===== config.mk =====
export PLATFORM = ihp-sg13g2
export DESIGN_NAME = mc_seq_ctrl
export DESIGN_NICKNAME = d
export VERILOG_FILES = /design/src/rtl/mc_seq_ctrl.sv
export SDC_FILE = /design/constraint.sdc
export NUM_CORES = 1
export LEC_CHECK = 0
export ABC_AREA = 1
export ABC_CLOCK_PERIOD_IN_PS = 1900
export BUFFER_PORTS_ARGS = -buffer_cell sg13g2_buf_2
export CAP_MARGIN = 10
export CORE_MARGIN = 20
export CORE_UTILIZATION = 54
export CTS_BUF_LIST = sg13g2_buf_16
export DETAILED_ROUTE_END_ITERATION = 10
export PLACE_DENSITY_LB_ADDON = 0.25
export RECOVER_POWER = 50
export SKIP_CTS_REPAIR_TIMING = 1
export SLEW_MARGIN = 20
export SYNTH_ARGS = -nofsm -noshare
export SYNTH_HDL_FRONTEND = slang
export SYNTH_SLANG_ARGS = --single-unit

===== constraint.sdc =====
create_clock -name clk -period 1.9 [get_ports clk]
set_input_delay 0.19 -clock clk [delete_from_list [all_inputs] [get_ports clk]]
set_output_delay 0.19 -clock clk [all_outputs]
set_load 0.02 [all_outputs]

===== src/rtl/mc_seq_ctrl.sv =====
// mc_seq_ctrl: multi-cycle FETCH/DECODE/EXEC/WB sequencer for a MIPS-style datapath.
// Owns the instruction register fields, the variable-latency imem handshake,
// PC / register-file write gating, the 2-bit ALU function and a retire counter.
// Ports:
//   clk, rst         rising-edge clock, synchronous active-high reset
//   start            leave IDLE (sampled only in IDLE)
//   imem_ack, instr  instruction memory handshake and data
//   imem_req         fetch request (high while in FETCH)
//   ir_load          pulse in the cycle instr is captured (follows imem_ack)
//   pc_en, rf_we     one-cycle strobes in WB
//   alu_func         00 add, 01 sub, 10 and, 11 or; valid DECODE..WB
//   rs/rt/rd_addr    instruction register fields
//   busy/halted/err  state indicators; illegal is sticky
//   instr_count      saturating retired-instruction count
module mc_seq_ctrl #(
  parameter int unsigned CNT_W     = 16,
  parameter int unsigned TIMEOUT   = 15,
  parameter logic [31:0] HALT_WORD = 32'hFFFF_FFFF
) (
  input  logic             clk,
  input  logic             rst,
  input  logic             start,
  input  logic             imem_ack,
  input  logic [31:0]      instr,
  output logic             imem_req,
  output logic             ir_load,
  output logic             pc_en,
  output logic             rf_we,
  output logic [1:0]       alu_func,
  output logic [4:0]       rs_addr,
  output logic [4:0]       rt_addr,
  output logic [4:0]       rd_addr,
  output logic             busy,
  output logic             halted,
  output logic             err,
  output logic             illegal,
  output logic [CNT_W-1:0] instr_count
);

  localparam int unsigned WAIT_W = 8;
  localparam logic [WAIT_W-1:0] WAIT_LAST = WAIT_W'(TIMEOUT - 1);

  typedef enum logic [2:0] {
    S_IDLE, S_FETCH, S_DECODE, S_EXEC, S_WB, S_HALT, S_ERROR
  } state_t;

  state_t            state;
  logic [WAIT_W-1:0] wait_cnt;
  logic [14:0]       ir_regs;   // IR[25:11]: the only IR bits consumed after capture
  logic              legal_q;
  logic              ill_q;

  logic [1:0]        dec_func;
  logic              dec_legal;
  logic              dec_illegal;

  // Classify the word on the memory bus so alu_func is already valid in DECODE.
  always_comb begin
    dec_func    = 2'b00;
    dec_legal   = 1'b0;
    dec_illegal = 1'b0;
    if (instr[31:26] == 6'd0) begin
      dec_legal = 1'b1;
      case (instr[5:0])
        6'h20:   dec_func = 2'b00;
        6'h22:   dec_func = 2'b01;
        6'h24:   dec_func = 2'b10;
        6'h25:   dec_func = 2'b11;
        default: begin
          dec_legal   = 1'b0;
          dec_illegal = 1'b1;
        end
      endcase
    end
  end

  // ir_load must coincide with the ack cycle, so it is decoded from the state flop.
  assign ir_load = (state == S_FETCH) && imem_ack;

  assign rs_addr = ir_regs[14:10];
  assign rt_addr = ir_regs[9:5];
  assign rd_addr = ir_regs[4:0];

  // Sequencer state and registered outputs.
  always_ff @(posedge clk) begin
    if (rst) begin
      state       <= S_IDLE;
      wait_cnt    <= '0;
      ir_regs     <= '0;
      legal_q     <= 1'b0;
      ill_q       <= 1'b0;
      imem_req    <= 1'b0;
      pc_en       <= 1'b0;
      rf_we       <= 1'b0;
      alu_func    <= 2'b00;
      busy        <= 1'b0;
      halted      <= 1'b0;
      err         <= 1'b0;
      illegal     <= 1'b0;
      instr_count <= '0;
    end else begin
      pc_en <= 1'b0;
      rf_we <= 1'b0;
      case (state)
        S_IDLE: begin
          if (start) begin
            state    <= S_FETCH;
            imem_req <= 1'b1;
            busy     <= 1'b1;
            wait_cnt <= '0;
          end
        end
        S_FETCH: begin
          if (imem_ack) begin
            ir_regs  <= instr[25:11];
            imem_req <= 1'b0;
            if (instr == HALT_WORD) begin
              state  <= S_HALT;
              busy   <= 1'b0;
              halted <= 1'b1;
            end else begin
              state    <= S_DECODE;
              alu_func <= dec_func;
              legal_q  <= dec_legal;
              ill_q    <= dec_illegal;
            end
          end else if (wait_cnt == WAIT_LAST) begin
            state    <= S_ERROR;
            imem_req <= 1'b0;
            busy     <= 1'b0;
            err      <= 1'b1;
          end else begin
            wait_cnt <= wait_cnt + WAIT_W'(1);
          end
        end
        S_DECODE: begin
          illegal <= illegal | ill_q;
          state   <= S_EXEC;
        end
        S_EXEC: begin
          state <= S_WB;
          pc_en <= 1'b1;
          rf_we <= legal_q && (ir_regs[4:0] != 5'd0);
        end
        S_WB: begin
          if (instr_count != {CNT_W{1'b1}}) begin
            instr_count <= instr_count + CNT_W'(1);
          end
          state    <= S_FETCH;
          imem_req <= 1'b1;
          wait_cnt <= '0;
          alu_func <= 2'b00;
        end
        default: begin
          // HALT and ERROR are terminal until reset.
          state <= state;
        end
      endcase
    end
  end

endmodule

* Yosys cells after proc, flatten, opt, wreduce, memory -nomap -nowiden
Cells that the tools add are included.
Operators by class: add/subtract/negate cells 2, equal/unequal tests 18, muxes and demuxes 26, bitwise gates (word level) 4, reductions and logical operators 21
Operator list (number):
- == test 32 bit, second input constant | 1
- == test 6 bit, second input constant | 4
- 2-to-1 mux 8 bit | 3
- one-hot mux 8 bit (3 select lines) | 1
- AND reduction 3 bit | 6
- adder 16 x 1 -> 16 bit, second input constant | 1
- inequality test 16 bit, second input constant | 1
- one-hot mux 3 bit (5 select lines) | 1
- 2-to-1 mux 3 bit | 4
- 2-to-1 mux 1 bit | 10
- inequality test 2 bit, second input constant | 5
- nonzero test 5 bit | 2
- adder 8 x 1 -> 8 bit, second input constant | 1
- == test 8 x 4 -> 1 bit, second input constant | 1
- AND reduction 4 bit | 2
- == test 3 x 2 -> 1 bit, second input constant | 2
- zero test 6 bit | 1
- 2-to-1 mux 2 bit | 3
- inequality test 3 x 2 -> 1 bit, second input constant | 2
- one-hot mux 2 bit (3 select lines) | 1
- one-hot mux 2 bit (2 select lines) | 1
- AND reduction 2 bit | 2
- nonzero test 2 bit | 2
- OR reduction 4 bit | 1
- other kinds (10) | 13
Storage, ports and cells: flip-flop bits (word level) 53, input bits 36, word-level logic and storage cells 85

* Longest topological paths before layout
depth after elaboration 6, mapped depth 12

* Least setup slack after synthesis
No wires, ideal clock.
kind reg2reg, from register instr_count[0], to register instr_count[0], setup time 0.118 ns, data arrival time 1.402 ns, data required time 1.782 ns, slack 0.380 ns, stages on the path, launching flop included 13, clock period less this slack 1.520 ns, cells stage by stage dfrbpq_1 > nand2_2 > nor3_2 > nand4_1 > nor3_2 > nand3_1 > nor3_2 > nand3_1 > buf_4 > buf_16 > nand3_1 > nand2_2 > nor2_2
Between the ends: cells in the longest elaborated chain, start to end 2, elaborated cells on any way between the ends 3
RTL lines:
- start: declaration | RTL line 37 | output logic [CNT_W-1:0] instr_count
- start signal: assignment | RTL line 147 | instr_count <= instr_count + CNT_W'(1);
- parallel branches: the longest is 2 deep, another holds adder 16 x 1 -> 16 bit
Parallel ways; which one is timed is not known. A chain may end at the register's enable or synchronous reset.

* Worst setup path after layout
from register instr_count[0], to register instr_count[4]
The elaborated chain is that of the path after synthesis.

==> out/metrics.yaml <==
detailed_routing:
  viasPerCell: 5.305
  wl_per_cell_um: 20.63
  drc: 0
  first_iter_violations: 176
  drt-total-wl_mm: 10.13
  ant_nets: 0
  num_vias: 2605
  dr.pass1.iters: 4
sta:
  worst_hold_slack_ps: 209.0
  fin_crit_sh_pct: 94.77
  clock_skew_ps: 2.734
  clock.fmax_ghz: 0.5553
  setup_ws_ps: 99.31
  slew_violations: 0
  hold_viol_final: 0
  fanout_violations: 0
  max_slew_margin_pct: 86.84
  min_period_ps: 1801
  setup-tns-final_ps: 0
  tightest_slew_ps: 329.9
  finalSetupViolCount: 0
clocking:
  clk_pin_slew_worst_paths_ps: 20
  cts_root_buf: "buf_16"
  cts_tree: "done"
  cts.sinks: 53
  htree_levels: 3
  clk_latency_ps: 160
  cts_buffers: 9
  clockBufferDepth: 2
setup_path:
  end_kind: "flip-flop"
  crit_arrival_ps: 1850
  required_ps: 1950
  crit_type: "reg2reg"
  worst_setup_path_start_kind: "flip-flop"
  crit_fanout: 8
power:
  power_density_nw_per_um2: 520.3
  ir_worst_vdd_v: 0.006190
  total_power_mw: 3.381
  leakage_nw: 172.1
die:
  initial_utilization_pct: 58.11
  die-area_um2: 18780
  taps: 0
  die_h_um: 137.0
  die_x_um: 137.0
  io-pin-count: 77
  rows: 24
  core_um2: 8753
global_routing:
  use_metal3_pct: 9.654
  grt_overflow: 0
  grt_pass1_wl_mm: 15.85
  grt_pass1_vias: 2542
  grt_usage_pct: 7.301
  grt_max_degree: 9
  grtUsagemetal2_pct: 20.66
  metal4_usage_pct: 0.3671
  top_usage_layer: "Metal2"
  antenna_found_initial: 0
place:
  dp_hpwl_mm: 8.337
  gp_congestion: 0.5189
  place_ws_ps: 93.13
  placed_cells: 475
  postPlaceCellArea_um2: 6116
  portBuffers: 76
yosys:
  yosys_most_used_dff: "dfrbpq_1"
  avgSynthCellArea_um2: 14.78
  yosys.cell_types.count: 29
  netlist_area_um2: 5086
  synth_seq_cells: 53
  ys_warn_count: 1
  syn_inst: 344
  ys_seq_area_share_pct: 51.05
final_layout:
  fill_cells: 426
  final_cell_mix: "inv_1 (56), buf_1 (55), dfrbpq_1 (53), tiehi (53), a21oi_1 (44)"
  fin_area_um2: 6497
  final_common_cell: "inv_1"
  instances_no_fill: 491
  nets: 526
  syn2layout_area_growth_pct: 27.76
  antennaDiodeCount: 0
  drive_gt1_share_pct: 12.02
  final_util_pct: 74.23
status:
  status: "finished, final reports clean"
run:
  max_cap_viol_count: 0
worst_hold_path:
  hold_path.class: "in2reg"
[routing by layer]
metal	vias to the layer above	wire, µm	share of wire (%)
Metal2	1120	5993	59
Metal4	0	383	3.8
Metal1	1427	-	-
Metal5	-	0	0
Metal3	58	3753	37
[sequential cells by signal, summed over array words and instances, names as in the netlist, 2 cells and up]
name         cells
instr_count     16
alu_func         2
wait_cnt         8
ir_regs         15
state            3
[final timing paths]
kind	startpoint	to	slack [ps]	cells after the start
hold reg to reg	illegal	illegal	280	2
hold / removal	rst	alu_func[1]	210	2
setup reg to reg	instr_count[0]	instr_count[4]	100	11
setup / recovery	instr_count[0]	instr_count[4]	100	11
[critical path: stages, from the launching register on]
cell      delay, ps
dfrbpq_1        240
nand2_2          90
nor3_2          120
nand4_1         240
nor3_2          150
nand3_1         170
nor3_2          130
nand3_1         180
buf_2           170
nand2_1          60
nand2b_1         60
and2_1           70
[cell usage after synthesis, drive strengths merged (3+ instances only)]
library cell / number / area share (%)
a21oi: 47 / 8.7
and2: 3 / 0.54
buf: 10 / 2.6
dfrbpq: 53 / 51
inv: 53 / 5.7
nand2: 46 / 6.8
nand2b: 3 / 0.54
nand3: 17 / 3.0
nand3b: 3 / 0.75
nand4: 12 / 2.6
nor2: 36 / 5.3
nor2b: 5 / 0.89
nor3: 16 / 3.3
nor4: 8 / 1.7
o21ai: 22 / 3.9
xnor2: 4 / 1.1
[cell families (layout without fill, tap and decap cells)]
family                 after synthesis  after routing  share of synthesized area, %
AO/OA/AOI/OAI                       70             70                         12.91
XOR/XNOR                             4              4                         1.142
buffers and inverters               63            158                         8.313
flip-flops                          53             53                         51.05
other                                1             53                        0.1427
AND/OR/NAND/NOR                    153            153                         26.44
[area by class of cell]
class	instances	area [µm²]	share of cell area (%)
sequential	53	2596	39.96
multi-input combinational	227	2059	31.70
timing repair buffer	93	743.9	11.45
clock buffer	9	408.2	6.283
tie	53	384.7	5.920
inverter	53	288.5	4.440
clock inverter	3	16.33	0.2513
[where the power goes]
part / switching [mW] / internal (mW) / total, mW
combinational: 0.383 / 0.188 / 0.571
clock: 0.314 / 0.693 / 1.01
sequential: 0.0651 / 1.74 / 1.80
No activity file was read; power rests on OpenSTA's default activity.
